===== config.mk =====
export PLATFORM = ihp-sg13g2
export DESIGN_NAME = d7s_lector_flat
export DESIGN_NICKNAME = d
export VERILOG_FILES = /design/src/rtl/d7s_pkg.sv /design/src/rtl/d7s_lector_if.sv /design/src/rtl/seg7_decode.sv /design/src/rtl/d7s_lector.sv /design/src/flat_wrapper.sv
export SDC_FILE = /design/constraint.sdc
export NUM_CORES = 1
export LEC_CHECK = 0
export BUFFER_PORTS_ARGS = -buffer_cell sg13g2_buf_2
export CAP_MARGIN = 20
export CORE_MARGIN = 22
export CORE_UTILIZATION = 35
export CTS_CLUSTER_SIZE = 8
export DETAILED_ROUTE_END_ITERATION = 16
export GPL_TIMING_DRIVEN = 0
export PLACE_DENSITY = 0.64
export SETUP_SLACK_MARGIN = 0.1
export SLEW_MARGIN = 20
export SYNTH_ARGS = -nofsm -noshare
export SYNTH_HDL_FRONTEND = slang
export SYNTH_SLANG_ARGS = --single-unit

===== constraint.sdc =====
create_clock -name clk -period 2.25 [get_ports clk]
set_input_delay 0.3375 -clock clk [delete_from_list [all_inputs] [get_ports clk]]
set_output_delay 0.3375 -clock clk [all_outputs]
set_load 0.03 [all_outputs]

===== src/rtl/d7s_pkg.sv =====
// Shared constants, state encoding and the reverse double-dabble step
// used by the 7-segment bus reader.
package d7s_pkg;

  // Active-high ABCDEFG patterns, bit6 = A ... bit0 = G
  localparam logic [6:0] SEG_0 = 7'h7E;
  localparam logic [6:0] SEG_1 = 7'h30;
  localparam logic [6:0] SEG_2 = 7'h6D;
  localparam logic [6:0] SEG_3 = 7'h79;
  localparam logic [6:0] SEG_4 = 7'h33;
  localparam logic [6:0] SEG_5 = 7'h5B;
  localparam logic [6:0] SEG_6 = 7'h5F;
  localparam logic [6:0] SEG_7 = 7'h70;
  localparam logic [6:0] SEG_8 = 7'h7F;
  localparam logic [6:0] SEG_9 = 7'h7B;

  localparam logic [2:0] SEL_UNITS = 3'b110;
  localparam logic [2:0] SEL_TENS  = 3'b101;
  localparam logic [2:0] SEL_HUND  = 3'b011;

  localparam int CONV_STEPS = 8;

  typedef enum logic [1:0] {COLLECT, CONVERT, DONE} state_t;

  // One step on {bcd[11:0], bin[7:0]}: shift right, then pull every
  // BCD nibble that landed at >= 8 back down by 3.
  function automatic logic [19:0] rdd_step(input logic [19:0] w);
    logic [19:0] s;
    s = w >> 1;
    for (int i = 0; i < 3; i++) begin
      if (s[8 + 4*i + 3]) s[8 + 4*i +: 4] = s[8 + 4*i +: 4] - 4'd3;
    end
    return s;
  endfunction

endpackage


===== src/rtl/d7s_lector_if.sv =====
// Display bus (select + segments) and the decoded-result bundle.
interface d7s_lector_if;
  logic [2:0]  transistor;
  logic [6:0]  d7sp;
  logic [7:0]  value;
  logic [11:0] bcd;
  logic        valid;
  logic        seg_err;
  logic        range_err;

  modport master (output transistor, d7sp,
                  input  value, bcd, valid, seg_err, range_err);
  modport slave  (input  transistor, d7sp,
                  output value, bcd, valid, seg_err, range_err);
endinterface


===== src/rtl/seg7_decode.sv =====
// Active-low 7-segment pattern to BCD digit; unknown patterns give 0
// with ok deasserted.
module seg7_decode
  import d7s_pkg::*;
(
  input  logic [6:0] seg_n,
  output logic [3:0] digit,
  output logic       ok
);

  always_comb begin
    digit = 4'd0;
    ok    = 1'b1;
    case (~seg_n)
      SEG_0: digit = 4'd0;
      SEG_1: digit = 4'd1;
      SEG_2: digit = 4'd2;
      SEG_3: digit = 4'd3;
      SEG_4: digit = 4'd4;
      SEG_5: digit = 4'd5;
      SEG_6: digit = 4'd6;
      SEG_7: digit = 4'd7;
      SEG_8: digit = 4'd8;
      SEG_9: digit = 4'd9;
      default: ok = 1'b0;
    endcase
  end

endmodule


===== src/rtl/d7s_lector.sv =====
// Reads a multiplexed 7-segment bus back: debounces select/segment pairs,
// collects a 3-digit frame and converts it to binary.
module d7s_lector
  import d7s_pkg::*;
#(
  parameter int STABLE_CYC = 2
) (
  input  logic         clk,
  input  logic         rst,
  d7s_lector_if.slave  bus
);

  logic [9:0]  in_cur;
  logic [9:0]  in_q_reg;
  logic [4:0]  run_reg;
  logic [4:0]  run_len;
  logic [2:0]  sel_hot;
  logic        accept;
  logic [3:0]  dec_digit;
  logic        dec_ok;
  logic [2:0]  mask_reg, mask_next;
  logic [11:0] dig_reg, dig_next;
  logic        seg_flag_reg;
  logic [19:0] work_reg, work_step;
  logic [2:0]  step_reg;
  logic        frame_done, last_step, over_range;
  logic        is_collect, is_convert;
  state_t      state_reg, state_next;
  logic [7:0]  value_reg;
  logic [11:0] bcd_reg;
  logic        seg_err_reg, range_err_reg;

  assign in_cur  = {bus.transistor, bus.d7sp};
  assign sel_hot = {bus.transistor == SEL_HUND,
                    bus.transistor == SEL_TENS,
                    bus.transistor == SEL_UNITS};

  // Run length includes the current cycle; saturating at 16 keeps a long
  // dwell from matching STABLE_CYC a second time.
  assign run_len = (in_cur == in_q_reg) ? run_reg + 5'd1 : 5'd1;
  assign accept  = is_collect && (run_len == 5'(STABLE_CYC)) && (|sel_hot);

  seg7_decode u_dec (
    .seg_n (bus.d7sp),
    .digit (dec_digit),
    .ok    (dec_ok)
  );

  assign mask_next = accept ? (mask_reg | sel_hot) : mask_reg;

  generate
    for (genvar gi = 0; gi < 3; gi++) begin : g_slot
      assign dig_next[4*gi +: 4] = (accept && sel_hot[gi]) ? dec_digit
                                                            : dig_reg[4*gi +: 4];
    end
  endgenerate

  assign frame_done = is_collect && (mask_next == 3'b111);
  assign last_step  = (step_reg == 3'(CONV_STEPS - 1));
  assign work_step  = rdd_step(work_reg);
  assign over_range = (dig_reg[11:8] > 4'd2) ||
                      ((dig_reg[11:8] == 4'd2) &&
                       ((dig_reg[7:4] > 4'd5) ||
                        ((dig_reg[7:4] == 4'd5) && (dig_reg[3:0] > 4'd5))));

  always_ff @(posedge clk) begin
    if (!rst) state_reg <= COLLECT;
    else      state_reg <= state_next;
  end

  always_comb begin
    state_next = state_reg;
    case (state_reg)
      COLLECT: if (frame_done) state_next = CONVERT;
      CONVERT: if (last_step)  state_next = DONE;
      DONE:    state_next = COLLECT;
      default: state_next = COLLECT;
    endcase
  end

  always_comb begin
    is_collect = (state_reg == COLLECT);
    is_convert = (state_reg == CONVERT);
    bus.valid  = (state_reg == DONE);
  end

  always_ff @(posedge clk) begin
    if (!rst) begin
      in_q_reg      <= '0;
      run_reg       <= '0;
      mask_reg      <= '0;
      dig_reg       <= '0;
      seg_flag_reg  <= 1'b0;
      work_reg      <= '0;
      step_reg      <= '0;
      value_reg     <= '0;
      bcd_reg       <= '0;
      seg_err_reg   <= 1'b0;
      range_err_reg <= 1'b0;
    end else begin
      in_q_reg <= in_cur;
      run_reg  <= run_len[4] ? 5'd16 : run_len;
      if (accept) begin
        mask_reg     <= mask_next;
        dig_reg      <= dig_next;
        seg_flag_reg <= seg_flag_reg | ~dec_ok;
      end
      if (frame_done) begin
        work_reg <= {dig_next, 8'd0};
        step_reg <= '0;
      end
      if (is_convert) begin
        work_reg <= work_step;
        step_reg <= step_reg + 3'd1;
        // Results land on the final step so they are stable during DONE
        if (last_step) begin
          bcd_reg       <= dig_reg;
          seg_err_reg   <= seg_flag_reg;
          range_err_reg <= over_range;
          value_reg     <= over_range ? 8'hFF : work_step[7:0];
        end
      end
      if (state_reg == DONE) begin
        mask_reg     <= '0;
        seg_flag_reg <= 1'b0;
      end
    end
  end

  assign bus.value     = value_reg;
  assign bus.bcd       = bcd_reg;
  assign bus.seg_err   = seg_err_reg;
  assign bus.range_err = range_err_reg;

endmodule


===== src/flat_wrapper.sv =====
// flat-port wrapper written by rule: the top's interface ports become plain ports
module d7s_lector_flat import d7s_pkg::*;
#(
  parameter int STABLE_CYC = 2
)
  (clk, rst, bus_transistor, bus_d7sp, bus_value, bus_bcd, bus_valid, bus_seg_err, bus_range_err);
  d7s_lector_if bus_i ();
  input  logic clk;
  input  logic rst;
  input wire logic [$bits(bus_i.transistor)-1:0] bus_transistor;
  input wire logic [$bits(bus_i.d7sp)-1:0] bus_d7sp;
  output wire logic [$bits(bus_i.value)-1:0] bus_value;
  output wire logic [$bits(bus_i.bcd)-1:0] bus_bcd;
  output wire logic [$bits(bus_i.valid)-1:0] bus_valid;
  output wire logic [$bits(bus_i.seg_err)-1:0] bus_seg_err;
  output wire logic [$bits(bus_i.range_err)-1:0] bus_range_err;
  assign bus_i.transistor = bus_transistor;
  assign bus_i.d7sp = bus_d7sp;
  assign bus_value = bus_i.value;
  assign bus_bcd = bus_i.bcd;
  assign bus_valid = bus_i.valid;
  assign bus_seg_err = bus_i.seg_err;
  assign bus_range_err = bus_i.range_err;
  d7s_lector #(.STABLE_CYC(STABLE_CYC)) u_core (.clk(clk), .rst(rst), .bus(bus_i));
endmodule

; Yosys cells after proc, flatten, opt, wreduce, memory -nomap -nowiden
; Index checks and enable logic that the tools add are counted.
; W data, S select, Z words.
[op_classes]
n_lt_le_gt_ge = 3
eq_ne = 23
n_bitwise = 5
reduce_logical = 19
add_sub_neg = 4
mux = 18
[op_table]
columns = operator, n
row1 = $eq A7 B7 Y1 const B, 8
row2 = $mux W19, 2
row3 = $pmux W4 S9, 1
row4 = $mux W4, 5
row5 = $eq A7 B6 Y1 const B, 2
row6 = $eq A3 B3 Y1 const B, 4
row7 = $eq A10 B10 Y1, 1
row8 = $mux W5, 2
row9 = $reduce_or A10 Y1, 1
row10 = $mux W3, 3
row11 = $gt A4 B3 Y1 const B, 2
row12 = $logic_and A1 B1 Y1, 8
row13 = $mux W8, 1
row14 = $sub A4 B2 Y4 const B, 2
row15 = $not A7 Y7, 1
row16 = $reduce_or A2 Y1, 3
row17 = $add A5 B1 Y5 const B, 1
row18 = $eq A5 B2 Y1 const B, 1
row19 = $eq A4 B2 Y1 const B, 1
row20 = $eq A4 B3 Y1 const B, 1
row21 = $gt A4 B2 Y1 const B, 1
row22 = $mux W2, 2
row23 = $ne A2 B1 Y1 const B, 2
row24 = $pmux W2 S2, 1
row25 = 13 further kinds, 16
[totals]
inputBits = 12
elab_cells = 86
register_bits = 78

; Depth between registers and ports, before layout
; Gate-level depths: netlist of the first run.
[logic_depth]
depth_word = 10
depth_mapped = 11
depth_no_buf = 7

; Modules after synthesis
; A second synthesis of the first run with hierarchy kept.
[hier_totals]
cells_unflattened = 444
area_unflattened_um2 = 7373.6
[by_module_without_submodules]
columns = module, cells_each, seq_area_each_um2, n_inst, area_each_um2
row1 = d7s_lector, 412, 3772.1, 1, 7048.8
row2 = seg7_decode, 32, 0.0, 1, 324.7

; Least setup slack after synthesis of the first run
; Ideal clock, no wire load.
[synth_timing]
kind = input to register
start = input bus_d7sp[0]
end = register u_core.work_reg[12]
arrival_ns = 1.553
path_slack_ns = 0.578
stages = 10
cell_sequence = buf_8 > xnor2_1 > nand4_1 > nor2_2 > nand4_1 > buf_4 > a221oi_1 > buf_8 > mux2_1 > a21o_1
[synth_between]
elab_chain_cells = 9
[synth_rtl]
columns = item, line
row1 = from (decl), flat_wrapper.sv:11  ; input wire logic [$bits(bus_i.d7sp)-1:0] bus_d7sp;
row2 = $eq A10 B10 Y1, d7s_lector.sv:40  ; assign run_len = (in_cur == in_q_reg) ? run_reg + 5'd1 : 5'd1;
row3 = $mux W5, d7s_lector.sv:40
row4 = $eq A5 B2 Y1, d7s_lector.sv:41  ; assign accept = is_collect && (run_len == 5'(STABLE_CYC)) && (|sel_hot);
row5 = $logic_and A1 B1 Y1 (2 in a row), d7s_lector.sv:41
row6 = $mux W3 / $logic_and A1 B1 Y1 (equally long branches), "d7s_lector.sv:49, d7s_lector.sv:53"
row7 = $eq A3 B3 Y1 / $mux W4 (equally long branches), "d7s_lector.sv:58, d7s_lector.sv:53"
row8 = $logic_and A1 B1 Y1 / $mux W19 (equally long branches), "d7s_lector.sv:58, d7s_lector.sv:108"
row9 = $reduce_bool A2 Y1 (no source line) / $mux W19 (equally long branches), --
row10 = to (signal assigned), d7s_lector.sv:109  ; work_reg <= {dig_next, 8'd0};
row11 = to (signal assigned), d7s_lector.sv:113  ; work_reg <= work_step;
row12 = to (decl), d7s_lector.sv:24  ; logic [19:0] work_reg, work_step;
; Several ways; a longest one is shown, not always the timed one. The select of a mux whose other input is x is not followed.
; A chain may end at the register's enable or synchronous reset.

; Worst setup path after layout of the first run
[layout_timing]
start = register u_core.state_reg[1]
end = register u_core.work_reg[9]
[layout_between]
elab_chain_cells = 7
[layout_rtl]
columns = item, line
row1 = from (decl), d7s_lector.sv:28  ; state_t state_reg, state_next;
row2 = from (signal assigned), d7s_lector.sv:68  ; else state_reg <= state_next;
row3 = $logic_not A2 Y1, d7s_lector.sv:82  ; is_collect = (state_reg == COLLECT);
row4 = $logic_and A1 B1 Y1 (2 in a row), d7s_lector.sv:41
row5 = $mux W3 / $logic_and A1 B1 Y1 (equally long branches), "d7s_lector.sv:49, d7s_lector.sv:53"
row6 = $eq A3 B3 Y1 / $mux W4 (equally long branches), "d7s_lector.sv:58, d7s_lector.sv:53"
row7 = $logic_and A1 B1 Y1 / $mux W19 (equally long branches), "d7s_lector.sv:58, d7s_lector.sv:108"
row8 = $reduce_bool A2 Y1 (no source line) / $mux W19 (equally long branches), --
; Several ways; a longest one is shown, not always the timed one. The select of a mux whose other input is x is not followed.

==> results of run 1 <==
==> per-stage QoR <==
step	instance area, sq um	hold slack, ns
floorplan	7400	0.263
global placement	7660	0.269
detailed placement	7790	0.274
CTS	8560	0.192
global route	8600	0.184
finish	8600	0.208
==> layer usage <==
| layer | wire (um) | track usage, % | up-vias |
|---|---|---|---|
| Metal3 | 5740 | 8.60 | 49 |
| Metal4 | 271 | 0.147 | 2 |
| Metal2 | 6050 | 11.6 | 1246 |
| Metal5 | 1 | 0 | - |
| Metal1 | - | - | 1569 |
==> timing repair <==
action / 4_1_cts / 5_1_grt
cloned: 0 / 0
setup endpoints to repair: 11 / 11
pin swaps: 0 / 3
setup buffers: 0 / 3
resized for setup: 2 / 5
==> cells by family (layout without fill, tap and decap cells) <==
logic type	count (synthesis)	after routing
other	1	77
buffers and inverters	49	118
AO/OA/AOI/OAI	81	81
flip-flops	77	77
AND/OR/NAND/NOR	140	140
XOR/XNOR	21	21
multiplexers	19	19
==> synthesized netlist by cell type, types with 3 or more instances <==
library cell | count | area [sq um]
nand4_1 | 6 | 65.3
o21ai_1 | 28 | 254
inv_1 | 27 | 147
xor2_1 | 6 | 87.1
nor2_1 | 29 | 210
a21oi_1 | 41 | 372
dfrbpq_1 | 77 | 3770
nor2b_1 | 6 | 54.4
buf_1 | 13 | 94.3
or2_1 | 3 | 27.2
nand2b_1 | 6 | 54.4
nand2_1 | 41 | 298
a22oi_1 | 3 | 32.5
nor3_1 | 7 | 63.5
and2_1 | 17 | 154
xnor2_1 | 15 | 218
nor4_1 | 6 | 65.3
nand3_1 | 9 | 81.6
mux2_1 | 19 | 345
a21o_1 | 5 | 63.5
buf_4 | 3 | 43.5
buf_8 | 4 | 94.3
a221oi_1 | 4 | 58.1
==> layout make-up <==
class	instances	area (sq um)
Tie cell	77	559
Sequential cell	77	3780
Clock inverter	3	16.3
Timing Repair Buffer	49	415
Fill cell	1152	10400
Multi-Input combinational cell	261	2640
Clock buffer	17	749
Buffer	22	292
Inverter	27	147
==> path summary, 6_finish.rpt <==
check                      start                  to  slack [ns]  depth (start not counted)
min                  bus_d7sp[0]  u_core.in_q_reg[0]        0.21                          2
min reg2reg   u_core.work_reg[2]  u_core.work_reg[1]        0.28                          2
max reg2reg  u_core.state_reg[1]  u_core.work_reg[9]        0.23                         12
max          u_core.state_reg[1]  u_core.work_reg[9]        0.23                         12
==> power by group through the flow <==
| stage | combinational (uW) | clock (uW) | sequential [uW] |
|---|---|---|---|
| detailed placement | 86.1 | 0 | 1880 |
| global placement | 80.7 | 0 | 1880 |
| finish | 88.8 | 1510 | 1870 |
| global route | 100 | 1590 | 1860 |
| CTS | 86.6 | 1540 | 1860 |
| floorplan | 62.6 | 0 | 1880 |
==> critical path, cell delays in order (launching register included) <==
cell      delay, ns
dfrbpq_2       0.21
or3_1          0.17
nor4_2         0.18
and2_2         0.17
nand4_1        0.11
buf_4          0.13
a221oi_1       0.23
buf_8          0.13
buf_4          0.13
buf_16         0.09
buf_2          0.12
nor2_2         0.05
a221oi_1       0.16
==> cell usage in the layout, fill, tap and decap left out, types with 6 or more instances in the layout <==
master,synthesis,final
buf_16,1,17
buf_2,1,29
nor3_1,7,7
nand2b_1,6,6
nor2_1,29,29
nand3_1,9,9
buf_1,13,32
o21ai_1,28,28
a21oi_1,41,41
dfrbpq_1,77,75
xnor2_1,15,15
xor2_1,6,6
nand2_1,41,41
mux2_1,19,19
inv_1,27,30
nand4_1,6,6
nor4_1,6,6
nor2b_1,6,6
and2_1,17,16
tiehi,1,77
==> reports/qor.yml, run 1 <==
timing:
  hold_viol: 0
  setup_tns_ns: 0
  timing.final.crit_share_pct: 89.6
  final.setup_skew_ns: 0.00422
  max_freq_ghz: 0.496
  setup_viol: 0
  rsz0062_at_grt: "no"
  slew_viol_final: 0
  fin_ws_ns: 0.233
  fin_crit_ns: 2.02
  slew_headroom_pct: 84.7
  worst_slew_pin_slew_ns: 0.383
  drv_fanout: 1
power:
  intPower_uw: 2960
  pwr-share-clk_pct: 43.6
  power_frac_seq_pct: 53.8
  p_leak_uw: 0.695
  sw_frac_of_total_pct: 14.6
  power_uw: 3470
  ir_drop_uv: 7260
  combPwrFrac_pct: 2.6
  p_per_area_nw_per_um2: 403
  p_switching_uw: 504
flow_run:
  maxCapViolCount: 0
global_routing:
  overflow: 0
  grt_start_max_net_pins: 17
  antenna_found_initial: 0
  grt_pass1_vias: 2950
  track_usage_pct: 5.01
  grt_pass1_wl_mm: 18.9
clock_network:
  clk_path_buf_depth: 2
  clk_latency_ns: 0.29
  clk_pin_slew_ns: 0.03
  cts_tree: "done"
  cts-htree-levels: 4
  postCtsHoldBufs: 0
  numCtsBuffers: 17
  root_buffer: "buf_8"
  cts_num_sinks: 77
die:
  fp.dieH_um: 184
  taps: 0
  ios: 35
  num_rows: 36
  start_util_pct: 36.1
  dieArea_sq_um: 33800
  design.core.area_sq_um: 19000
  fp.dieW_um: 184
synth:
  muxShareOfSynthArea_pct: 5.03
  synth_comb_area_leader: "simple AND/OR/NAND/NOR gates"
  yosys.area_share.simple_pct: 17.7
  synth-xor-area-share_pct: 4.45
  syn_inst: 388
  ys_seq_elements: 77
  yosys_warnings: 1
  synth_top_flop_cell: "dfrbpq_1"
  synth_compound_area_share_pct: 11.4
  synthesis.area_sq_um: 6850
  yosysUniqueCellTypes: 34
  synth_seq_area_share_pct: 55.0
  syn_area_per_cell_sq_um: 17.7
finish:
  num_antenna_cells: 0
  syn_to_final_growth_pct: 25.4
  largest_reg_flops: 19
  nets: 544
  stdcell_count: 533
  drive_gt1_share_pct: 12.0
  utilization_pct: 45.2
detailed_routing:
  viasPerCell: 5.38
  drtIter0Drc: 181
  firstDrtPassIters: 4
  vias: 2866
  antenna_left: 0
  drt-total-wl_mm: 12.1
  detail_route.wl_per_cell_um: 22.6
  drc: 0
worst_setup_path:
  endpoint_kind: "register"
  path_max_fanout: 8
  path_class: "register to register"
  required_ns: 2.40
  start_kind: "register"
  cp.arrival_ns: 2.16
outcome:
  violations: "fanout limit"
  outcome: "complete, but fails checks"
placed_design:
  dpl.hpwl_mm: 9.44
  pre_cts_slack_ns: -0.252
  dp.cells: 510
  io_buffers: 28
  place.gp.congestion: 0.491
min_path:
  hp-class: "input port to register"
Note: power is estimated with default switching activity, not from simulation.
==> run 2, diff against run 1 <==
--- a/config.mk
+++ b/config.mk
@@ -7,14 +7,12 @@
 export LEC_CHECK = 0
 export BUFFER_PORTS_ARGS = -buffer_cell sg13g2_buf_2
 export CAP_MARGIN = 20
-export CORE_MARGIN = 22
 export CORE_UTILIZATION = 35
 export CTS_CLUSTER_SIZE = 8
 export DETAILED_ROUTE_END_ITERATION = 16
 export GPL_TIMING_DRIVEN = 0
 export PLACE_DENSITY = 0.64
 export SETUP_SLACK_MARGIN = 0.1
-export SLEW_MARGIN = 20
 export SYNTH_ARGS = -nofsm -noshare
 export SYNTH_HDL_FRONTEND = slang
 export SYNTH_SLANG_ARGS = --single-unit
==> reports/qor.yml, run 2 (synthesized netlist as in run 1, its figures left out) <==
outcome:
  outcome: "complete, but fails checks"
  violations: "fanout limit"
timing:
  hold_viol: 0  # unchanged
  fin_crit_ns: 1.95  # -0.0619 ns
  slew_headroom_pct: 84.5  # -0.24 points
  final.setup_skew_ns: 0.00880  # +0.00459 ns
  timing.final.crit_share_pct: 86.9  # -2.8 points
  whs_ns: 0.208  # -0.000272 ns
  drv_fanout: 1  # unchanged
  fin_ws_ns: 0.295  # +0.0619 ns
  setup_tns_ns: 0  # unchanged
  rsz0062_at_grt: "no"
  max_freq_ghz: 0.512  # +3.2%
  setup_viol: 0  # unchanged
  worst_slew_pin_slew_ns: 0.389  # +0.00606 ns
  slew_viol_final: 0  # unchanged
global_routing:
  grt_start_max_net_pins: 17  # unchanged
  track_usage_pct: 5.55  # +0.54 points
  grt_pass1_vias: 3019  # +2.3%
  antenna_found_initial: 0  # unchanged
  grt_pass1_wl_mm: 19.1  # +1.2%
  overflow: 0  # unchanged
finish:
  final_cell_area_sq_um: 8670  # +0.82%
  drive_gt1_share_pct: 11.8  # -0.20 points
  layout.area.seq_sq_um: 3780  # unchanged
  multi_input_area_sq_um: 2640  # unchanged
  layout_commonest_cell: "tiehi"
  largest_reg_flops: 19  # unchanged
  final_cell_mix: "77 x tiehi, 75 x dfrbpq_1, 41 x a21oi_1, 41 x buf_1, 41 x nand2_1"
  num_antenna_cells: 0  # unchanged
  fillers: 1115  # -3.2%
  stdcell_count: 542  # +1.7%
  nets: 553  # +1.7%
  syn_to_final_growth_pct: 26.5
worst_setup_path:
  slowest_delay_ns: 0.21  # -0.02 ns
  endpoint_kind: "register"
  path_max_fanout: 8  # unchanged
  cpMaxStageDelayCell: "dfrbpq_2"
  reg2reg_slack_ns: 0.30  # +0.06 ns
  crit_path_cell_trace: "or3_1 > nor4_2 > and2_2 > nand4_1 > buf_4 > a221oi_1 > buf_8 > buf_4 > buf_16 > buf_4 > nand2b_2 > o21ai_1"
  start_kind: "register"
  path_buf_inv: 5  # unchanged
  cp_top_family: "simple AND/OR/NAND/NOR gates"
  cp.arrival_ns: 2.12  # -0.04 ns
  path_class: "register to register"
  crit_top_cell: "buf_4"
  required_ns: 2.42  # +0.02 ns
die:
  dieArea_sq_um: 30600  # -9.5%
  taps: 0  # unchanged
  design.core.area_sq_um: 18900  # -0.34%
  start_util_pct: 36.2  # +0.12 points
  num_rows: 36  # unchanged
  ios: 35  # unchanged
  fp.dieH_um: 175  # -4.9%
  fp.dieW_um: 175  # -4.9%
clock_network:
  numCtsBuffers: 17  # unchanged
  clk_pin_slew_ns: 0.03  # about the same
  root_buffer: "buf_8"
  cts_tree: "done"
  clk_path_buf_depth: 2  # unchanged
  clk_latency_ns: 0.29  # about the same
  postCtsHoldBufs: 0  # unchanged
  cts_num_sinks: 77  # unchanged
  cts-htree-levels: 4  # unchanged
detailed_routing:
  drtIter0Drc: 83  # -54%
  wl_metal2_mm: 6.25  # +3.2%
  drt-total-wl_mm: 11.9  # -1.3%
  viasPerCell: 5.33  # -0.84%
  drc: 0  # unchanged
  vias: 2890  # +0.84%
  firstDrtPassIters: 4  # unchanged
  dr_wl_metal4_um: 86  # -68%
  antenna_left: 0  # unchanged
  detail_route.wl_per_cell_um: 22.0  # -2.9%
  metal3_length_mm: 5.58  # -2.9%
placed_design:
  dp.cells: 510  # unchanged
  placed_cell_area_sq_um: 7790  # unchanged
  dpl.hpwl_mm: 9.28  # -1.6%
  io_buffers: 28  # unchanged
  place.gp.congestion: 0.466  # -5.1%
  pre_cts_slack_ns: -0.322  # -0.0696 ns
power:
  p_leak_uw: 0.691  # -0.58%
  p_per_area_nw_per_um2: 400  # -0.85%
  ir_drop_uv: 5680  # -22%
flow_run:
  maxCapViolCount: 0  # unchanged
min_path:
  hp-class: "input port to register"
## run 2: final cells by class
type                            instances  share of cell area [%]
Sequential cell                        77                    43.6
Clock inverter                          3                   0.188
Tie cell                               77                    6.45
Multi-Input combinational cell        261                    30.5
Timing Repair Buffer                   58                    5.61
Buffer                                 22                    3.37
Clock buffer                           17                    8.65
Inverter                               27                    1.70
## run 2: what timing repair did
| action | 4_1_cts | 5_1_grt |
|---|---|---|
| gates cloned | 0 | 0 |
| pin swaps | 0 | 5 |
| setup buffers | 0 | 12 |
| resized for setup | 2 | 6 |
| endpoints found under the setup margin | 11 | 11 |
## run 2: final timing paths
check | start | end | cells after the start
min reg2reg | u_core.work_reg[2] | u_core.work_reg[1] | 2
max | u_core.state_reg[0] | u_core.work_reg[4] | 12
min | bus_d7sp[0] | u_core.in_q_reg[0] | 2
max reg2reg | u_core.state_reg[0] | u_core.work_reg[4] | 12
## run 2: power by group
group / internal [uW] / total (uW) / switching (uW)
Sequential: 1860 / 1870 / 2.74
Clock: 1070 / 1510 / 444
Combinational: 32.0 / 88.1 / 56.1
Total: 2960 / 3460 / 503
## run 2: per-stage QoR
step | util, % | power [uW]
after floorplan | - | 1940
after global placement | 40.4 | 1960
after detailed placement | 41.1 | 1970
after CTS | 45.2 | 3490
after global routing | 45.8 | 3560
final | 45.8 | 3460
## run 2: routing by layer
metal	track usage, %	share of wire (%)	up-vias
Metal4	0	0.72	0
Metal2	13.2	52	1279
Metal3	9.42	47	23
Metal5	0	0	-
Metal1	-	-	1588
==> run 3, diff against run 2 <==
--- a/config.mk
+++ b/config.mk
@@ -12,6 +12,7 @@
 export DETAILED_ROUTE_END_ITERATION = 16
 export GPL_TIMING_DRIVEN = 0
 export PLACE_DENSITY = 0.64
+export RECOVER_POWER = 100
 export SETUP_SLACK_MARGIN = 0.1
 export SYNTH_ARGS = -nofsm -noshare
 export SYNTH_HDL_FRONTEND = slang
==> reports/qor.yml, run 3 (synthesized netlist as in run 1, its figures left out) <==
die:
  design.core.area_sq_um: 18900  # unchanged
  ios: 35  # unchanged
  fp.dieW_um: 175  # unchanged
  taps: 0  # unchanged
  num_rows: 36  # unchanged
  fp.dieH_um: 175  # unchanged
  dieArea_sq_um: 30600  # unchanged
  start_util_pct: 36.2  # unchanged
timing:
  setup_viol: 0  # unchanged
  slew_headroom_pct: 84.6  # +0.10 points
  rsz0062_at_grt: "no"
  drv_fanout: 1  # unchanged
  whs_ns: 0.208  # -0.0000180 ns
  hold_viol: 0  # unchanged
  slew_viol_final: 0  # unchanged
  fin_crit_ns: 2.04  # +0.0848 ns
  worst_slew_pin_slew_ns: 0.387  # -0.00258 ns
  final.setup_skew_ns: 0.00876  # -0.0000419 ns
  timing.final.crit_share_pct: 90.7  # +3.8 points
  max_freq_ghz: 0.490  # -4.2%
global_routing:
  grt.busiest_layer: "Metal2"
  metal3_usage_pct: 9.42  # unchanged
  overflow: 0  # unchanged
  track_usage_pct: 5.55  # unchanged
  metal4_usage_pct: 0  # unchanged
  grt_start_max_net_pins: 17  # unchanged
  gr-usage-metal2_pct: 13.2  # unchanged
  grt_pass1_vias: 3019  # unchanged
  grt_pass1_wl_mm: 19.1  # unchanged
  antenna_found_initial: 0  # unchanged
placed_design:
  placed_cell_area_sq_um: 7790  # unchanged
  io_buffers: 28  # unchanged
  dpl.hpwl_mm: 9.28  # unchanged
  place.gp.congestion: 0.466  # unchanged
  dp.cells: 510  # unchanged
detailed_routing:
  drt-total-wl_mm: 11.9  # -0.21%
  dr_wl_metal4_um: 69  # -20%
  firstDrtPassIters: 4  # unchanged
  vias: 2894  # +0.14%
  wl_metal2_mm: 6.27  # +0.24%
  drc: 0  # unchanged
  detail_route.wl_per_cell_um: 21.9  # -0.21%
  metal3_length_mm: 5.56  # -0.39%
  viasPerCell: 5.34  # +0.14%
  antenna_left: 0  # unchanged
  drtIter0Drc: 84  # +1.2%
finish:
  drive_gt1_share_pct: 7.01  # -4.8 points
  layout.area.seq_sq_um: 3780  # unchanged
  largest_reg_flops: 19  # unchanged
  multi_input_area_sq_um: 2640  # -0.14%
  layout_commonest_cell: "tiehi"
  final_cell_area_sq_um: 8600  # -0.80%
  num_antenna_cells: 0  # unchanged
  utilization_pct: 45.4  # -0.36 points
  stdcell_count: 542  # unchanged
  final_cell_mix: "77 x tiehi, 75 x dfrbpq_1, 66 x buf_1"
  syn_to_final_growth_pct: 25.5
  nets: 553  # unchanged
  fillers: 1131  # +1.4%
clock_network:
  postCtsHoldBufs: 0  # unchanged
  cts-htree-levels: 4  # unchanged
  clk_pin_slew_ns: 0.03  # about the same
  clk_latency_ns: 0.29  # about the same
  cts_num_sinks: 77  # unchanged
  numCtsBuffers: 17  # unchanged
  cts_tree: "done"
  clk_path_buf_depth: 2  # unchanged
  root_buffer: "buf_8"
outcome:
  violations: "fanout limit"
  outcome: "complete, but fails checks"
power:
  p_leak_uw: 0.690  # about the same
  ir_drop_uv: 5860  # +3.2%
  p_per_area_nw_per_um2: 403  # +0.76%
min_path:
  hp-class: "input port to register"
worst_setup_path:
  path_class: "input port to register"
  path_max_fanout: 8  # unchanged
  endpoint_kind: "register"
  crit_top_cell: "buf_1"
  crit_path_cell_trace: "buf_1 > buf_1 > xnor2_1 > nand4_1 > nor2_1 > nand4_1 > buf_1 > a221oi_1 > buf_8 > buf_4 > buf_16 > buf_4 > nand2b_2 > o21ai_1"
  cpMaxStageDelayCell: "nor2_1"
  required_ns: 2.42  # about the same
  slowest_delay_ns: 0.19  # -0.02 ns
  cp.arrival_ns: 2.21  # +0.09 ns
  start_kind: "input port"
flow_run:
  maxCapViolCount: 0  # unchanged
run 3: cell types whose count changed in the layout (fill, tap and decap cells not counted):
cell	previous run	this run
nor2_1	29	30
buf_8	5	4
buf_1	41	66
buf_4	6	5
buf_2	28	5
nor2_2	2	1
run 3: worst max-delay path, delay by kind of cell:
kind,cells,cell delay (ns)
compound gates,2,0.28
xor+xnor,1,0.13
buf+inv,7,0.83
simple gates,4,0.62
run 3: where the power goes:
part           internal [uW]  total (uW)  switching, uW
registers               1860        1870           2.73
clock network           1070        1510            445
logic                   30.6        86.6           55.9
run 3: metal layers:
layer	vias up	share of wire, %
Metal5	-	0
Metal1	1589	-
Metal4	0	0.58
Metal2	1281	53
Metal3	24	47
run 3: timing repair:
action                     4_1_cts  5_1_grt
setup buffers                    0       12
pin swaps                        0        5
setup endpoints to repair       11       11
gates resized for setup          2        6
run 3: final timing paths:
| kind | start | endpoint | slack [ns] | depth (start not counted) |
|---|---|---|---|---|
| setup reg to reg | u_core.state_reg[0] | u_core.work_reg[4] | 0.27 | 12 |
| hold / removal | bus_d7sp[0] | u_core.in_q_reg[0] | 0.21 | 2 |
| hold reg to reg | u_core.work_reg[2] | u_core.work_reg[1] | 0.28 | 2 |
| setup / recovery | bus_d7sp[3] | u_core.work_reg[4] | 0.21 | 14 |
run 3: cell type report:
type	count	area share [%]
Clock buffer	17	8.71
Buffer	22	3.12
Inverter	27	1.71
Multi-Input combinational cell	261	30.7
Tie cell	77	6.50
Sequential cell	77	43.9
Timing Repair Buffer	58	5.17
Clock inverter	3	0.190
run 3: metrics by stage:
step                      setup WS [ns]  TNS [ns]  power (uW)
after floorplan                   0.578         0        1940
after global placement            0.376         0        1960
after detailed placement         -0.322     -3.65        1970
after CTS                         0.136         0        3490
after global routing             0.0429         0        3550
final                             0.210         0        3460
